==> config.mk <==
export PLATFORM = asap7
export DESIGN_NAME = boosted_reg_bank_flat
export DESIGN_NICKNAME = d
export VERILOG_FILES = /design/src/rtl/reg_bank_pkg.sv /design/src/rtl/boosted_reg_bank_if.sv /design/src/rtl/boost_shadow_file.sv /design/src/rtl/boosted_reg_bank.sv /design/src/flat_wrapper.sv
export SDC_FILE = /design/constraint.sdc
export NUM_CORES = 1
export LEC_CHECK = 0
export ABC_AREA = 0
export BUFFER_PORTS_ARGS = -buffer_cell BUFx2_ASAP7_75t_R
export CAP_MARGIN = 15
export CORE_ASPECT_RATIO = 2
export CORE_MARGIN = 1
export CORE_UTILIZATION = 41
export CORNER = WC
export DETAILED_ROUTE_END_ITERATION = 8
export GPL_ROUTABILITY_DRIVEN = 0
export PLACE_DENSITY = 0.67
export RECOVER_POWER = 25
export SYNTH_ARGS = -nofsm -noshare
export SYNTH_HDL_FRONTEND = slang
export SYNTH_SLANG_ARGS = --single-unit
==> constraint.sdc <==
# times in ps, capacitances in fF
create_clock -name clk -period 1590 [get_ports clk]
set_clock_uncertainty 10 [all_clocks]
set_input_delay 238.5 -clock clk [delete_from_list [all_inputs] [get_ports clk]]
set_output_delay 238.5 -clock clk [all_outputs]
set_load 0.5 [all_outputs]
==> src/rtl/reg_bank_pkg.sv <==
// -----------------------------------------------------------------------------
// reg_bank_pkg
// Shared constants and types for the boosted register bank.
//   DATA_W   : register / bus width
//   NUM_REGS : number of architectural registers (register 0 reads as zero)
//   ADDR_W   : register address width
//   ZERO_REG : index of the hardwired zero register
// Also provides the speculation-control decode used by the shadow file.
// -----------------------------------------------------------------------------
package reg_bank_pkg;

    localparam int DATA_W   = 16;
    localparam int NUM_REGS = 8;
    localparam int ADDR_W   = $clog2(NUM_REGS);

    localparam logic [ADDR_W-1:0] ZERO_REG = '0;

    typedef logic [DATA_W-1:0]                 word_t;
    typedef logic [ADDR_W-1:0]                 addr_t;
    typedef logic [NUM_REGS-1:0]               reg_mask_t;
    typedef logic [NUM_REGS-1:0][DATA_W-1:0]   reg_array_t;

    // Speculation outcome for one cycle.
    typedef enum logic [1:0] {
        SPEC_HOLD   = 2'd0,
        SPEC_COMMIT = 2'd1,
        SPEC_SQUASH = 2'd2
    } spec_op_e;

    // A mispredict overrides a simultaneous commit.
    function automatic spec_op_e decode_spec_op(input logic commit, input logic squash);
        if (squash) begin
            return SPEC_SQUASH;
        end
        if (commit) begin
            return SPEC_COMMIT;
        end
        return SPEC_HOLD;
    endfunction

endpackage

==> src/rtl/boosted_reg_bank_if.sv <==
// -----------------------------------------------------------------------------
// boosted_reg_bank_if
// Bundles the writeback bus, the two read ports, the speculation controls and
// the status outputs of the boosted register bank.
//   master : pipeline side (drives writes, reads, commit/squash)
//   slave  : register bank side
// -----------------------------------------------------------------------------
interface boosted_reg_bank_if;
    import reg_bank_pkg::*;

    // Writeback from the C latch
    logic      wr_en;
    logic      wr_boost;
    addr_t     wr_addr;
    word_t     from_c_latch;

    // Read ports towards the ALU input latches
    addr_t     rd_addr_a;
    addr_t     rd_addr_b;
    logic      rd_boost_a;
    logic      rd_boost_b;
    word_t     bus_a;
    word_t     bus_b;

    // Speculation control and status
    logic      commit;
    logic      squash;
    reg_mask_t shadow_valid;
    logic      boost_pending;

    modport master (
        output wr_en, wr_boost, wr_addr, from_c_latch,
        output rd_addr_a, rd_addr_b, rd_boost_a, rd_boost_b,
        output commit, squash,
        input  bus_a, bus_b, shadow_valid, boost_pending
    );

    modport slave (
        input  wr_en, wr_boost, wr_addr, from_c_latch,
        input  rd_addr_a, rd_addr_b, rd_boost_a, rd_boost_b,
        input  commit, squash,
        output bus_a, bus_b, shadow_valid, boost_pending
    );

endinterface

==> src/rtl/boost_shadow_file.sv <==
// -----------------------------------------------------------------------------
// boost_shadow_file
// Shadow (boosted) copy of every register plus its valid bit, and the
// priority between boosted writes, commit and squash.
// Ports:
//   clk, rst_n            : clock, synchronous active-low reset
//   wr_en, wr_boost,
//   wr_addr, wr_data      : writeback bus (only boosted writes land here)
//   commit, squash        : branch outcome for this cycle
//   shadow_q, valid_q     : current shadow contents / valid mask
//   shadow_d, valid_d     : contents / mask after the coming edge
//   promote               : registers whose shadow moves to architectural
//                           state at the coming edge
// -----------------------------------------------------------------------------
module boost_shadow_file
    import reg_bank_pkg::*;
(
    input  logic       clk,
    input  logic       rst_n,
    input  logic       wr_en,
    input  logic       wr_boost,
    input  addr_t      wr_addr,
    input  word_t      wr_data,
    input  logic       commit,
    input  logic       squash,
    output reg_array_t shadow_q,
    output reg_array_t shadow_d,
    output reg_mask_t  valid_q,
    output reg_mask_t  valid_d,
    output reg_mask_t  promote
);

    spec_op_e spec_op;
    logic     boost_wr;

    assign spec_op  = decode_spec_op(commit, squash);
    assign boost_wr = wr_en && wr_boost && (wr_addr != ZERO_REG);

    // The boosted write is applied after the commit/squash clear: it belongs
    // to the next speculation level, so its valid bit survives this edge.
    // Promotion uses the pre-edge shadow, so a boosted write to a register
    // being committed promotes the old shadow and keeps the new one pending.
    always_comb begin
        shadow_d = shadow_q;
        valid_d  = valid_q;
        promote  = '0;

        if (spec_op == SPEC_COMMIT) begin
            promote = valid_q;
        end

        if (spec_op != SPEC_HOLD) begin
            valid_d = '0;
        end

        if (boost_wr) begin
            shadow_d[wr_addr] = wr_data;
            valid_d[wr_addr]  = 1'b1;
        end
    end

    always_ff @(posedge clk) begin
        if (!rst_n) begin
            shadow_q <= '0;
            valid_q  <= '0;
        end else begin
            shadow_q <= shadow_d;
            valid_q  <= valid_d;
        end
    end

endmodule

==> src/rtl/boosted_reg_bank.sv <==
// -----------------------------------------------------------------------------
// boosted_reg_bank
// Architectural register file with one level of boosting for speculative
// execution. Each register has a shadow copy that boosted instructions write;
// shadows are promoted on commit or dropped on squash.
// Ports:
//   clk   : rising-edge clock
//   rst_n : synchronous active-low reset, overrides every other input
//   rb    : boosted_reg_bank_if.slave
//           wr_en/wr_boost/wr_addr/from_c_latch : writeback bus
//           rd_addr_x/rd_boost_x                : read requests, ports A/B
//           commit/squash                       : branch outcome
//           bus_a/bus_b                         : registered read data
//           shadow_valid/boost_pending          : speculation status
// -----------------------------------------------------------------------------
module boosted_reg_bank
    import reg_bank_pkg::*;
(
    input  logic               clk,
    input  logic               rst_n,
    boosted_reg_bank_if.slave  rb
);

    reg_array_t arch_q;
    reg_array_t arch_d;
    reg_array_t shadow_q;
    reg_array_t shadow_d;
    reg_mask_t  valid_q;
    reg_mask_t  valid_d;
    reg_mask_t  promote;
    logic       arch_wr;
    word_t      rd_a_p1;
    word_t      rd_b_p1;

    // Read select. Reads are taken from the post-edge state, which gives the
    // write-through bypass and commit/squash visibility in one rule.
    function automatic word_t read_sel(
        input addr_t      addr,
        input logic       boost,
        input reg_mask_t  vld,
        input reg_array_t arch,
        input reg_array_t shadow
    );
        if (addr == ZERO_REG) begin
            return '0;
        end
        if (boost && vld[addr]) begin
            return shadow[addr];
        end
        return arch[addr];
    endfunction

    boost_shadow_file u_shadow (
        .clk      (clk),
        .rst_n    (rst_n),
        .wr_en    (rb.wr_en),
        .wr_boost (rb.wr_boost),
        .wr_addr  (rb.wr_addr),
        .wr_data  (rb.from_c_latch),
        .commit   (rb.commit),
        .squash   (rb.squash),
        .shadow_q (shadow_q),
        .shadow_d (shadow_d),
        .valid_q  (valid_q),
        .valid_d  (valid_d),
        .promote  (promote)
    );

    assign arch_wr = rb.wr_en && !rb.wr_boost && (rb.wr_addr != ZERO_REG);

    // A non-boosted write is younger in program order than the boosted
    // instructions being committed, so it beats promotion of the same register.
    always_comb begin
        arch_d = arch_q;
        for (int i = 1; i < NUM_REGS; i++) begin
            if (arch_wr && (rb.wr_addr == ADDR_W'(i))) begin
                arch_d[i] = rb.from_c_latch;
            end else if (promote[i]) begin
                arch_d[i] = shadow_q[i];
            end
        end
        arch_d[0] = '0;
    end

    // ---- stage p0 -> p1: state update and registered read ----
    always_ff @(posedge clk) begin
        if (!rst_n) begin
            arch_q  <= '0;
            rd_a_p1 <= '0;
            rd_b_p1 <= '0;
        end else begin
            arch_q  <= arch_d;
            rd_a_p1 <= read_sel(rb.rd_addr_a, rb.rd_boost_a, valid_d, arch_d, shadow_d);
            rd_b_p1 <= read_sel(rb.rd_addr_b, rb.rd_boost_b, valid_d, arch_d, shadow_d);
        end
    end

    assign rb.bus_a         = rd_a_p1;
    assign rb.bus_b         = rd_b_p1;
    assign rb.shadow_valid  = valid_q;
    assign rb.boost_pending = |valid_q;

endmodule
==> src/flat_wrapper.sv <==
// flat-port wrapper written by rule: the top's interface ports become plain ports
module boosted_reg_bank_flat import reg_bank_pkg::*;
  (clk, rst_n, rb_wr_en, rb_wr_boost, rb_wr_addr, rb_from_c_latch, rb_rd_addr_a, rb_rd_addr_b, rb_rd_boost_a, rb_rd_boost_b, rb_commit, rb_squash, rb_bus_a, rb_bus_b, rb_shadow_valid, rb_boost_pending);
  boosted_reg_bank_if rb_i ();
  input  logic clk;
  input  logic rst_n;
  input wire logic [$bits(rb_i.wr_en)-1:0] rb_wr_en;
  input wire logic [$bits(rb_i.wr_boost)-1:0] rb_wr_boost;
  input wire logic [$bits(rb_i.wr_addr)-1:0] rb_wr_addr;
  input wire logic [$bits(rb_i.from_c_latch)-1:0] rb_from_c_latch;
  input wire logic [$bits(rb_i.rd_addr_a)-1:0] rb_rd_addr_a;
  input wire logic [$bits(rb_i.rd_addr_b)-1:0] rb_rd_addr_b;
  input wire logic [$bits(rb_i.rd_boost_a)-1:0] rb_rd_boost_a;
  input wire logic [$bits(rb_i.rd_boost_b)-1:0] rb_rd_boost_b;
  input wire logic [$bits(rb_i.commit)-1:0] rb_commit;
  input wire logic [$bits(rb_i.squash)-1:0] rb_squash;
  output wire logic [$bits(rb_i.bus_a)-1:0] rb_bus_a;
  output wire logic [$bits(rb_i.bus_b)-1:0] rb_bus_b;
  output wire logic [$bits(rb_i.shadow_valid)-1:0] rb_shadow_valid;
  output wire logic [$bits(rb_i.boost_pending)-1:0] rb_boost_pending;
  assign rb_i.wr_en = rb_wr_en;
  assign rb_i.wr_boost = rb_wr_boost;
  assign rb_i.wr_addr = rb_wr_addr;
  assign rb_i.from_c_latch = rb_from_c_latch;
  assign rb_i.rd_addr_a = rb_rd_addr_a;
  assign rb_i.rd_addr_b = rb_rd_addr_b;
  assign rb_i.rd_boost_a = rb_rd_boost_a;
  assign rb_i.rd_boost_b = rb_rd_boost_b;
  assign rb_i.commit = rb_commit;
  assign rb_i.squash = rb_squash;
  assign rb_bus_a = rb_i.bus_a;
  assign rb_bus_b = rb_i.bus_b;
  assign rb_shadow_valid = rb_i.shadow_valid;
  assign rb_boost_pending = rb_i.boost_pending;
  boosted_reg_bank u_core (.clk(clk), .rst_n(rst_n), .rb(rb_i));
endmodule
==> results of run 1 <==
worst register-to-register path, stage delays in order (launching register included):
cell	delay (ps)
DFFHQNx1	73
BUFx2	84
INVx1	110
AO32x1	90
AND3x1	34
OR4x1	57
AO33x2	110
NOR2x2	95
AO22x1	65
how the worst max path moves through the flow:
stage / startpoint / to / slack (ps)
final: rb_rd_addr_b[0] / u_core.rb.bus_b[2] / 626
after floorplan: rb_wr_addr[1] / u_core.rb.bus_b[10] / 902
after detailed placement: rb_rd_addr_b[0] / u_core.rb.bus_b[12] / 546
after global placement: rb_rd_addr_b[0] / u_core.rb.bus_b[10] / 545
after global routing: rst_n / u_core.arch_q[23] / 630
after CTS: rb_rd_addr_b[0] / u_core.rb.bus_b[2] / 678
power by group:
| part | internal (uW) | switching (uW) |
|---|---|---|
| Combinational | 24.5 | 40.6 |
| Clock | 53.7 | 57.7 |
| Sequential | 161 | 2.77 |
routing by layer:
metal / routed length [um] / part of all wire
M4: 1145 / 0.12
M3: 4949 / 0.51
M7: 49 / 0.0051
M5: 1125 / 0.12
M6: 8 / 0.00083
M2: 2369 / 0.25
cell usage after synthesis (all sizes together) (18+ instances only):
| library cell | count |
|---|---|
| AND2 | 130 |
| OR2 | 22 |
| AND3 | 18 |
| AOI21 | 119 |
| AOI22 | 35 |
| OA211 | 137 |
| OA222 | 76 |
| OR3 | 33 |
| AO21 | 138 |
| BUF | 307 |
| AND4 | 76 |
| INV | 132 |
| AO22 | 31 |
| AO32 | 21 |
| OR4 | 45 |
| OA21 | 90 |
| NOR2 | 102 |
| AO221 | 98 |
| DFFHQN | 264 |
| OAI21 | 35 |
| NAND2 | 135 |
flip-flops by register name, indices dropped and copies added (netlist names):
register / cells
u_core.u_shadow.valid_q: 8
u_core.rb.bus_b: 16
u_core.rb.bus_a: 16
u_core.u_shadow.shadow_q: 112
u_core.arch_q: 112
kinds of logic (layout without fill, tap and decap cells):
logic type / Yosys count / in the layout / synth area share
xor+xnor: 1 / 1 / 0.0006062
flops: 264 / 264 / 0.2910
simple gates: 585 / 585 / 0.2061
compound gates: 840 / 840 / 0.3934
buf+inv: 439 / 276 / 0.1089
placed cells by master (no fill, tap or decap), types with 18 or more instances in the layout:
| cell type | n |
|---|---|
| AND2x2 | 130 |
| AND3x1 | 18 |
| AND4x1 | 76 |
| AO21x1 | 138 |
| AO221x1 | 98 |
| AO22x1 | 21 |
| AO32x1 | 21 |
| AOI21x1 | 119 |
| AOI22x1 | 35 |
| BUFx2 | 110 |
| DFFHQNx1 | 264 |
| INVx1 | 127 |
| NAND2x1 | 135 |
| NOR2x1 | 101 |
| OA211x2 | 137 |
| OA21x2 | 90 |
| OA222x2 | 76 |
| OAI21x1 | 35 |
| OR2x2 | 22 |
| OR3x1 | 33 |
| OR4x1 | 45 |
through the flow:
stage	instance area, sq um	setup WS (ps)
6_report	264.0	625.9
5_1_grt	264.0	630.2
4_1_cts	264.3	678.1
3_5_place_dp	258.5	546.1
3_3_place_gp	258.5	545.0
2_1_floorplan	264.6	901.6
cell type report:
| type | instances | area, sq um | share of cell area |
|---|---|---|---|
| multi-input cells | 1426 | 158.8 | 0.6013 |
| flip-flops and latches | 264 | 76.98 | 0.2916 |
| clock buffers | 22 | 5.234 | 0.01982 |
| well taps | 264 | 7.698 | 0.02916 |
| repair buffers | 119 | 8.938 | 0.03385 |
| inverters | 132 | 5.890 | 0.02231 |
| clock inverters | 3 | 0.5395 | 0.002043 |
==> out/qor.csv, run 1 <==
stage;metric;value;unit
routing;WL/cell;4.327;um
critical_path;Worst Path Arrival;1052;ps
worst_hold_path;Min-Delay Path Depth;2;
critical_path;reg2reg end;u_core.rb.bus_b[5];
die;initial core utilization;0.4141;
clocking;CTS H-tree lvls;1;
synthesis;Yosys top cell area share;0.2910;
routing;WL final;9649;um
placed_design;# port buffers;73;
clocking;Post-CTS Setup Repair Bufs;0;
critical_path;cell family with most CP delay;buffers and inverters;
routing;drt drc;0;
placed_design;placed cells;2205;
grt;M3 Resource Use GR;0.3247;
critical_path;Critical Path Source Type;input port;
timing;FMAX;1037;MHz
timing;Rel. slew slack;-1.147;
synthesis;number of synthesized register bits;264;
synthesis;Net Count, Synth;2162;
clocking;CTS clk-pin slew, worst paths;22;ps
die;die area;757.0;sq um
timing;worst slew pin tran;687.2;ps
power_and_ir_drop;LEAKAGE;3.357;uW
critical_path;Register-to-Register Path Depth;8;
timing;RSZ-0062 raised after global routing;no;
grt;Tot GR Track Use;0.1465;
clocking;CTS tree;built;
critical_path;flop-to-flop setup slack;839;ps
timing;Hold Fails Final Rpt;0;
critical_path;Worst path slowest cell;AO33x2;
grt;largest net degree at the start of global routing;79;
layout;fill count;3100;
timing;Slew Limit Fails;151;
status;status;complete, but fails checks;
critical_path;stages on the worst setup path;10;
grt;GR Layer Usage M2;0.2459;
critical_path;FF-to-FF Start;u_core.u_shadow.valid_q[1];
power_and_ir_drop;Final Total Pwr;343.3;uW
synthesis;synth top area cells;DFFHQNx1 29%, BUFx2 7.8%, OA211x2 6.0%, AO221x1 5.4%, AOI21x1 5.2%;
layout;# diodes;0;
placed_design;Post-DP HPWL;6185;um
synthesis;Warnings, synthesis;1;
die;Die Ht;37.92;um
routing;DR vias/cell;10.41;
die;# IOs;74;
clocking;post-cts resize count;0;
worst_hold_path;Min-Delay Endpoint;u_core.u_shadow.valid_q[0];
power_and_ir_drop;peak supply drop;0.6511;mV
worst_hold_path;class of the tightest hold or removal check;reg -> reg;
critical_path;worst-path maximum fanout;31;
grt;routing usage on M4;0.03015;
status;failing checks;max-slew violations;
grt;vias in the first global route;20094;
clocking;clk root buf;BUFx8;
layout;Final Util;0.4132;
critical_path;Buf/Inv on CP;4;
routing;vias;23223;
routing;Detailed Route Iter0 Violations;685;
clocking;hold_buf cts;0;
critical_path;Setup CP Type;in -> reg;
clocking;total CTS buffers;15;
worst_hold_path;hold wc startpoint;u_core.u_shadow.valid_q[0];
power_and_ir_drop;Power Dens Cells;1300;mW/mm^2
synthesis;synthesized cell area;264.6;sq um
timing;fin crit share;0.6063;
routing;antenna viol nets, final;0;
critical_path;CP Data Required Time;1678;ps
critical_path;Worst setup EP type;register;
grt;first-pass GRT wire length;13160;um
critical_path;Critical Path Max Stage Delay;110;ps
synthesis;Async S/R FF share, synth;0;
synthesis;Mapped Cells;2129;
timing;Tmin final;964.1;ps
die;Die X;19.96;um
synthesis;Yosys top cell by area;DFFHQNx1;
timing;Fin Setup TNS;0;ps
layout;share of layout cells above drive strength 1;0.3332;
clocking;worst skew pair latency;127;ps
routing;1st-pass router iterations;4;
synthesis;syn avg cell area;0.1243;sq um
timing;final setup vio count;0;
synthesis;register area share after synthesis;0.2910;
clocking;clk sink count;264;
synthesis;prevailing post-synth register cell;DFFHQNx1;
layout;Final Non-Filler Cells;2230;
grt;total gr overflow;0;
clocking;clk buf depth;3;
critical_path;crit-path cells;BUFx2, INVx1, BUFx2, AND2x2, BUFx2, OA21x2, OR4x1, AO33x2, NOR2x2, AO22x1;
synthesis;synth unique cells;40;
critical_path;CP most frequent cell;BUFx2;
die;row count;132;
flow_run;Max Cap Viol;0;
grt;GRT busiest layer;M3;
timing;worst hold margin;100.9;ps
die;Core Region;639.0;sq um
layout;Post-layout nets;1991;
layout;synthesis-to-finish area growth;-0.1984;%
No activity file was read; power rests on OpenSTA's default activity.
==> run 2: changes to the inputs <==
--- a/config.mk
+++ b/config.mk
@@ -5,7 +5,7 @@
 export SDC_FILE = /design/constraint.sdc
 export NUM_CORES = 1
 export LEC_CHECK = 0
-export ABC_AREA = 0
+export ABC_AREA = 1
 export BUFFER_PORTS_ARGS = -buffer_cell BUFx2_ASAP7_75t_R
 export CAP_MARGIN = 15
 export CORE_ASPECT_RATIO = 2
==> constraint.sdc (replaced) <==
# times in ps, capacitances in fF
create_clock -name clk -period 900 [get_ports clk]
set_clock_uncertainty 10 [all_clocks]
set_input_delay 135 -clock clk [delete_from_list [all_inputs] [get_ports clk]]
set_output_delay 135 -clock clk [all_outputs]
set_load 0.5 [all_outputs]
==> out/qor.csv, run 2 <==
stage;metric;value;unit;change
clocking;worst skew pair latency;130;ps;+3 ps
layout;fill count;3985;;+29%
routing;Detailed Route Iter0 Violations;345;;-50%
synthesis;commonest cells in the synthesized netlist;580 x AOI21x1, 421 x OAI21x1, 264 x DFFHQNx1, 235 x NAND2x1, 232 x NOR2x1;;
clocking;post-cts resize count;0;;unchanged
grt;first-pass GRT wire length;13870;um;+5.4%
routing;antenna viol nets, final;0;;unchanged
clocking;hold_buf cts;0;;unchanged
synthesis;synthesized cell area;328.8;sq um;+24%
timing;FMAX;1258;MHz;
critical_path;Register-to-Register Path Depth;10;;+2
layout;commonest non-fill, non-tap cell in the layout;AOI21x1;;
grt;Tot GR Track Use;0.1232;;-0.02332
layout;most frequent cells in the layout;580 x AOI21x1, 421 x OAI21x1, 261 x DFFHQNx1, 237 x NAND2x1, 233 x NOR2x1;;
critical_path;Buf/Inv on CP;3;;-1
layout;# diodes;0;;unchanged
placed_design;Post-DP HPWL;6933;um;+12%
power_and_ir_drop;Power Dens Cells;1849;mW/mm^2;+42%
critical_path;crit-path cells;INVx2, BUFx2, OR5x1, BUFx2;;
synthesis;synth top area cells;DFFHQNx1 23%, AOI21x1 21%, OAI21x1 15%, NAND2x1 6.3%, NOR3x1 6.2%;;
worst_hold_path;class of the tightest hold or removal check;in -> reg;;
layout;synthesis-to-finish area growth;2.040;%;
timing;Hold Fails Final Rpt;0;;unchanged
timing;Slew Limit Fails;109;;-28%
critical_path;flop-to-flop setup slack;201;ps;-638 ps
timing;fin crit share;0.8835;;
synthesis;Net Count, Synth;2778;;+28%
routing;DR vias/cell;8.573;;-18%
timing;Fin Setup TNS;0;ps;unchanged
synthesis;Yosys top cell by area;DFFHQNx1;;
layout;Final Non-Filler Cells;2968;;+33%
worst_hold_path;Min-Delay Endpoint;u_core.u_shadow.valid_q[3];;
clocking;Post-CTS Setup Repair Bufs;0;;unchanged
synthesis;syn avg cell area;0.1198;sq um;-3.6%
synthesis;Mapped Cells;2745;;+29%
clocking;clk root buf;BUFx8;;
clocking;CTS H-tree lvls;1;;unchanged
grt;vias in the first global route;22563;;+12%
timing;Tmin final;795.1;ps;
critical_path;cell family with most CP delay;flip-flops;;
critical_path;Critical Path Source Type;register;;
clocking;CTS tree;built;;
die;Die X;22.02;um;+10%
clocking;total CTS buffers;17;;+2
timing;final setup vio count;0;;unchanged
power_and_ir_drop;peak supply drop;1.329;mV;+100%
status;failing checks;max-slew violations;;
layout;Post-layout nets;2696;;+35%
critical_path;reg2reg end;u_core.rb.bus_a[7];;
die;# IOs;74;;unchanged
routing;1st-pass router iterations;4;;unchanged
die;die area;926.0;sq um;+22%
clocking;clk sink count;264;;unchanged
critical_path;CP Data Required Time;755;ps;-923 ps
routing;vias;25445;;+9.6%
status;status;complete, but fails checks;;
critical_path;Worst Path Arrival;650;ps;-402 ps
die;initial core utilization;0.4118;;-0.002269
grt;largest net degree at the start of global routing;58;;-27%
die;row count;148;;+12%
synthesis;prevailing post-synth register cell;DFFHQNx1;;
layout;Largest regs;u_core.arch_q: 112 flops, u_core.u_shadow.shadow_q: 112 flops;;
routing;WL final;9626;um;-0.24%
timing;Rel. slew slack;-0.2981;;+0.8492
layout;share of layout cells above drive strength 1;0.1538;;-0.1793
clocking;clk buf depth;3;;unchanged
critical_path;CP most frequent cell;BUFx2;;
synthesis;Yosys top cell area share;0.2341;;-0.05683
synthesis;most frequent cell after synthesis;AOI21x1;;
critical_path;Worst setup EP type;primary output;;
worst_hold_path;Min-Delay Path Depth;4;;+2
critical_path;Setup CP Type;reg -> out;;
clocking;CTS clk-pin slew, worst paths;25;ps;+3 ps
worst_hold_path;hold wc startpoint;rb_squash;;
synthesis;synth unique cells;29;;-28%
timing;worst hold margin;66.56;ps;-34.38 ps
critical_path;Worst path slowest cell;DFFHQNx1;;
critical_path;stages on the worst setup path;4;;-6
synthesis;Warnings, synthesis;1;;unchanged
timing;worst slew pin tran;415.4;ps;-271.7 ps
placed_design;placed cells;2940;;+33%
placed_design;# port buffers;73;;unchanged
power_and_ir_drop;LEAKAGE;4.123;uW;+23%
routing;drt drc;0;;unchanged
flow_run;Max Cap Viol;0;;unchanged
synthesis;register area share after synthesis;0.2341;;-0.05683
timing;RSZ-0062 raised after global routing;no;;
layout;Final Util;0.4202;;+0.006953
grt;total gr overflow;0;;unchanged
die;Die Ht;42.05;um;+11%
synthesis;number of synthesized register bits;264;;unchanged
layout;post-route cell area;335.5;sq um;+27%
placed_design;placed cell areas;329.7;sq um;+28%
die;Core Region;798.4;sq um;+25%
routing;WL/cell;3.243;um;-25%
synthesis;Async S/R FF share, synth;0;;unchanged
critical_path;Critical Path Max Stage Delay;252;ps;+142 ps
critical_path;worst-path maximum fanout;19;;-39%
critical_path;FF-to-FF Start;u_core.u_shadow.valid_q[7];;
[run 2: layout make-up]
cell class / instances / area [sq um] / share of cell area
clock buffers: 26 / 5.978 / 0.01782
clock inverters: 2 / 0.1895 / 0.0005650
inverters: 217 / 10.03 / 0.02990
multi-input cells: 2012 / 221.6 / 0.6605
flip-flops and latches: 264 / 77.03 / 0.2296
well taps: 296 / 8.631 / 0.02573
repair buffers: 151 / 12.06 / 0.03594
[run 2: worst max-delay path by stage]
stage	startpoint	endpoint	slack (ps)
5_1_grt	u_core.u_shadow.valid_q[7]	rb_boost_pending	97
6_report	u_core.u_shadow.valid_q[7]	rb_boost_pending	105
3_3_place_gp	rb_wr_addr[1]	u_core.rb.bus_b[6]	152
3_5_place_dp	rb_wr_addr[1]	u_core.rb.bus_b[6]	143
4_1_cts	u_core.u_shadow.valid_q[7]	rb_boost_pending	198
2_1_floorplan	rb_wr_addr[2]	u_core.rb.bus_b[10]	346
[run 2: cells by family (layout without fill, tap and decap cells)]
| kind of cell | Yosys count | in the layout | synth area share |
|---|---|---|---|
| simple gates | 881 | 881 | 0.2804 |
| flops | 264 | 264 | 0.2341 |
| compound gates | 1131 | 1131 | 0.3940 |
| buf+inv | 469 | 396 | 0.09140 |
[run 2: worst min-delay path, cell delays in order]
cell     delay, ps
BUFx2           28
NOR3x1          27
AOI21x1         18
NOR2x1          16
[run 2: power breakdown]
part           internal [uW]  switching [uW]  leakage (uW)
clock                    107             104         0.128
combinational           30.1            91.5          3.32
sequential               281            3.29         0.672
total                    418             198          4.12
[run 2: stage by stage]
step | total power [uW] | setup WS (ps)
3_3_place_gp | 417.2 | 151.6
6_report | 620.4 | 104.9
4_1_cts | 618.1 | 198.3
5_1_grt | 631.5 | 96.64
3_5_place_dp | 417.7 | 143.2
2_1_floorplan | 397.5 | 346.0
[run 2: routing by layer]
layer	wire, um	track usage	vias to the layer above
M7	13	0.001437	-
M1	-	-	9047
M6	1	0.00006781	4
M3	5293	0.2821	1723
M2	2998	0.2580	14477
M5	393	0.03363	6
M4	925	0.01606	188
==> run 3: changes to the inputs <==
--- a/config.mk
+++ b/config.mk
@@ -9,12 +9,11 @@
 export BUFFER_PORTS_ARGS = -buffer_cell BUFx2_ASAP7_75t_R
 export CAP_MARGIN = 15
 export CORE_ASPECT_RATIO = 2
-export CORE_MARGIN = 1
-export CORE_UTILIZATION = 41
+export CORE_UTILIZATION = 55
 export CORNER = WC
 export DETAILED_ROUTE_END_ITERATION = 8
 export GPL_ROUTABILITY_DRIVEN = 0
-export PLACE_DENSITY = 0.67
+export PLACE_DENSITY = 0.82
 export RECOVER_POWER = 25
 export SYNTH_ARGS = -nofsm -noshare
 export SYNTH_HDL_FRONTEND = slang
==> out/qor.csv, run 3 (synthesis results as in run 2) <==
stage;metric;value;unit;change
power_and_ir_drop;peak supply drop;1.232;mV;-7.3%
critical_path;Critical Path Source Type;register;;
critical_path;flop-to-flop setup slack;146;ps;-55 ps
clocking;clk sink count;264;;unchanged
routing;DR vias/cell;8.889;;+3.7%
die;initial core utilization;0.5566;;+0.1448
timing;FMAX;1319;MHz;+4.9%
critical_path;Worst setup EP type;primary output;;
power_and_ir_drop;LEAKAGE;4.101;uW;-0.52%
layout;share of layout cells above drive strength 1;0.1484;;-0.005433
clocking;total CTS buffers;15;;-2
timing;worst slew pin tran;485.1;ps;+69.74 ps
timing;Hold Fails Final Rpt;0;;unchanged
timing;RSZ-0062 raised after global routing;no;;
grt;first-pass GRT wire length;14480;um;+4.4%
status;status;complete, but fails checks;;
clocking;clk buf depth;3;;unchanged
die;Core Region;590.7;sq um;-26%
die;# IOs;74;;unchanged
flow_run;Max Cap Viol;0;;unchanged
die;row count;127;;-14%
timing;Fin Setup TNS;0;ps;unchanged
worst_hold_path;Min-Delay Endpoint;u_core.u_shadow.valid_q[3];;
placed_design;pre-CTS setup slack;161.5;ps;+18.35 ps
clocking;clk root buf;BUFx8;;
routing;vias;25921;;+1.9%
layout;# diodes;0;;unchanged
timing;Rel. slew slack;-0.5161;;-0.2179
worst_hold_path;hold wc startpoint;rb_squash;;
layout;synthesis-to-finish area growth;1.264;%;
power_and_ir_drop;Sequential Power Share;0.471;;+0.012
grt;Tot GR Track Use;0.1701;;+0.04691
worst_hold_path;Min-Delay Path Depth;4;;unchanged
critical_path;reg2reg end;u_core.rb.bus_a[14];;
critical_path;FF-to-FF Start;u_core.u_shadow.valid_q[2];;
die;die area;705.5;sq um;-24%
layout;most frequent cells in the layout;580 x AOI21x1, 421 x OAI21x1, 262 x DFFHQNx1, 238 x NAND2x1, 232 x NOR2x1;;
clocking;worst skew pair latency;124;ps;-6 ps
clocking;CTS tree;built;;
layout;Post-layout nets;2688;;-0.30%
die;Die X;19.29;um;-12%
timing;fin crit share;0.8423;;-0.04112
placed_design;# port buffers;73;;unchanged
layout;commonest non-fill, non-tap cell in the layout;AOI21x1;;
power_and_ir_drop;Clk pwr share;0.321;;-0.018
layout;Largest regs;u_core.arch_q: 112 flops, u_core.u_shadow.shadow_q: 112 flops;;
power_and_ir_drop;switch share;0.3228;;+0.002944
clocking;CTS H-tree lvls;1;;unchanged
power_and_ir_drop;Power Dens Cells;1817;mW/mm^2;-1.8%
grt;total gr overflow;0;;unchanged
routing;drt drc;0;;unchanged
timing;worst hold margin;69.90;ps;+3.340 ps
die;Die Ht;36.58;um;-13%
critical_path;CP Data Required Time;755;ps;about the same
routing;WL/cell;3.421;um;+5.5%
power_and_ir_drop;Internal;405.5;uW;-3.0%
timing;Final WS setup;141.9;ps;+37.00 ps
clocking;CTS clk-pin slew, worst paths;25;ps;about the same
timing;final setup vio count;0;;unchanged
power_and_ir_drop;Final Total Pwr;604.8;uW;-2.5%
critical_path;Worst Path Arrival;613;ps;-37 ps
routing;Detailed Route Iter0 Violations;325;;-5.8%
grt;vias in the first global route;24081;;+6.7%
critical_path;Register-to-Register Path Depth;11;;+1
layout;post-route cell area;332.9;sq um;-0.76%
grt;largest net degree at the start of global routing;73;;+26%
worst_hold_path;class of the tightest hold or removal check;in -> reg;;
power_and_ir_drop;Logic pwr share;0.208;;+0.007
clocking;hold_buf cts;0;;unchanged
placed_design;placed cell areas;328.1;sq um;-0.46%
routing;1st-pass router iterations;6;;+2
critical_path;Setup CP Type;reg -> out;;
critical_path;worst-path maximum fanout;19;;unchanged
clocking;post-cts resize count;0;;unchanged
routing;WL final;9975;um;+3.6%
timing;Slew Limit Fails;252;;+130%
status;failing checks;max-slew violations;;
routing;antenna viol nets, final;0;;unchanged
power_and_ir_drop;switching power;195.2;uW;-1.6%
placed_design;Post-DP HPWL;7001;um;+0.97%
clocking;Post-CTS Setup Repair Bufs;0;;unchanged
timing;Tmin final;758.1;ps;-37.00 ps
## run 3: cell type report
cell class | count | area [sq um]
Clock buffer | 23 | 5.307
Inverter | 217 | 9.958
Tap cell | 254 | 7.407
Timing Repair Buffer | 145 | 11.74
Multi-Input combinational cell | 2012 | 221.4
Fill cell | 2982 | 257.7
Clock inverter | 1 | 0.07290
Sequential cell | 264 | 77.01
## run 3: metal layers
layer / up-vias / part of all wire / wire length (um) / GRT usage
M2: 13942 / 0.25 / 2515 / 0.3171
M3: 2477 / 0.53 / 5253 / 0.3770
M6: 2 / 0.00050 / 5 / 0
M1: 9030 / - / - / -
M4: 464 / 0.14 / 1354 / 0.03702
M5: 6 / 0.083 / 826 / 0.09085
M7: - / 0.0019 / 19 / 0.002723
## run 3: power groups by stage
| stage | registers, uW | logic (uW) | clock network [uW] |
|---|---|---|---|
| global placement | 295 | 122 | 0 |
| global route | 285 | 128 | 199 |
| detailed placement | 295 | 123 | 0 |
| CTS | 285 | 123 | 191 |
| floorplan | 293 | 104 | 0 |
| finish | 285 | 126 | 194 |
## run 3: how the worst max path moves through the flow
stage | endpoint | depth (start not counted) | slack (ps) | startpoint
detailed placement | u_core.rb.bus_b[6] | 9 | 162 | rb_rd_addr_b[0]
floorplan | u_core.rb.bus_b[10] | 13 | 346 | rb_wr_addr[2]
CTS | u_core.rb.bus_a[14] | 11 | 240 | u_core.u_shadow.valid_q[2]
global placement | u_core.rb.bus_b[6] | 12 | 170 | rb_wr_addr[1]
global route | rb_boost_pending | 3 | 128 | u_core.u_shadow.valid_q[2]
finish | rb_boost_pending | 3 | 142 | u_core.u_shadow.valid_q[2]
## run 3: through the flow
stage / util / cells
final: 0.5636 / 2916
after global routing: 0.5636 / 2916
after global placement: 0.5555 / 2892
after detailed placement: 0.5555 / 2892
after CTS: 0.5646 / 2916
after floorplan: - / 2745
## run 3: worst max-delay path, cell delays in order, from the launching register on
cell      delay, ps
DFFHQNx2        145
INVx1           205
OR5x1           104
BUFx2            32
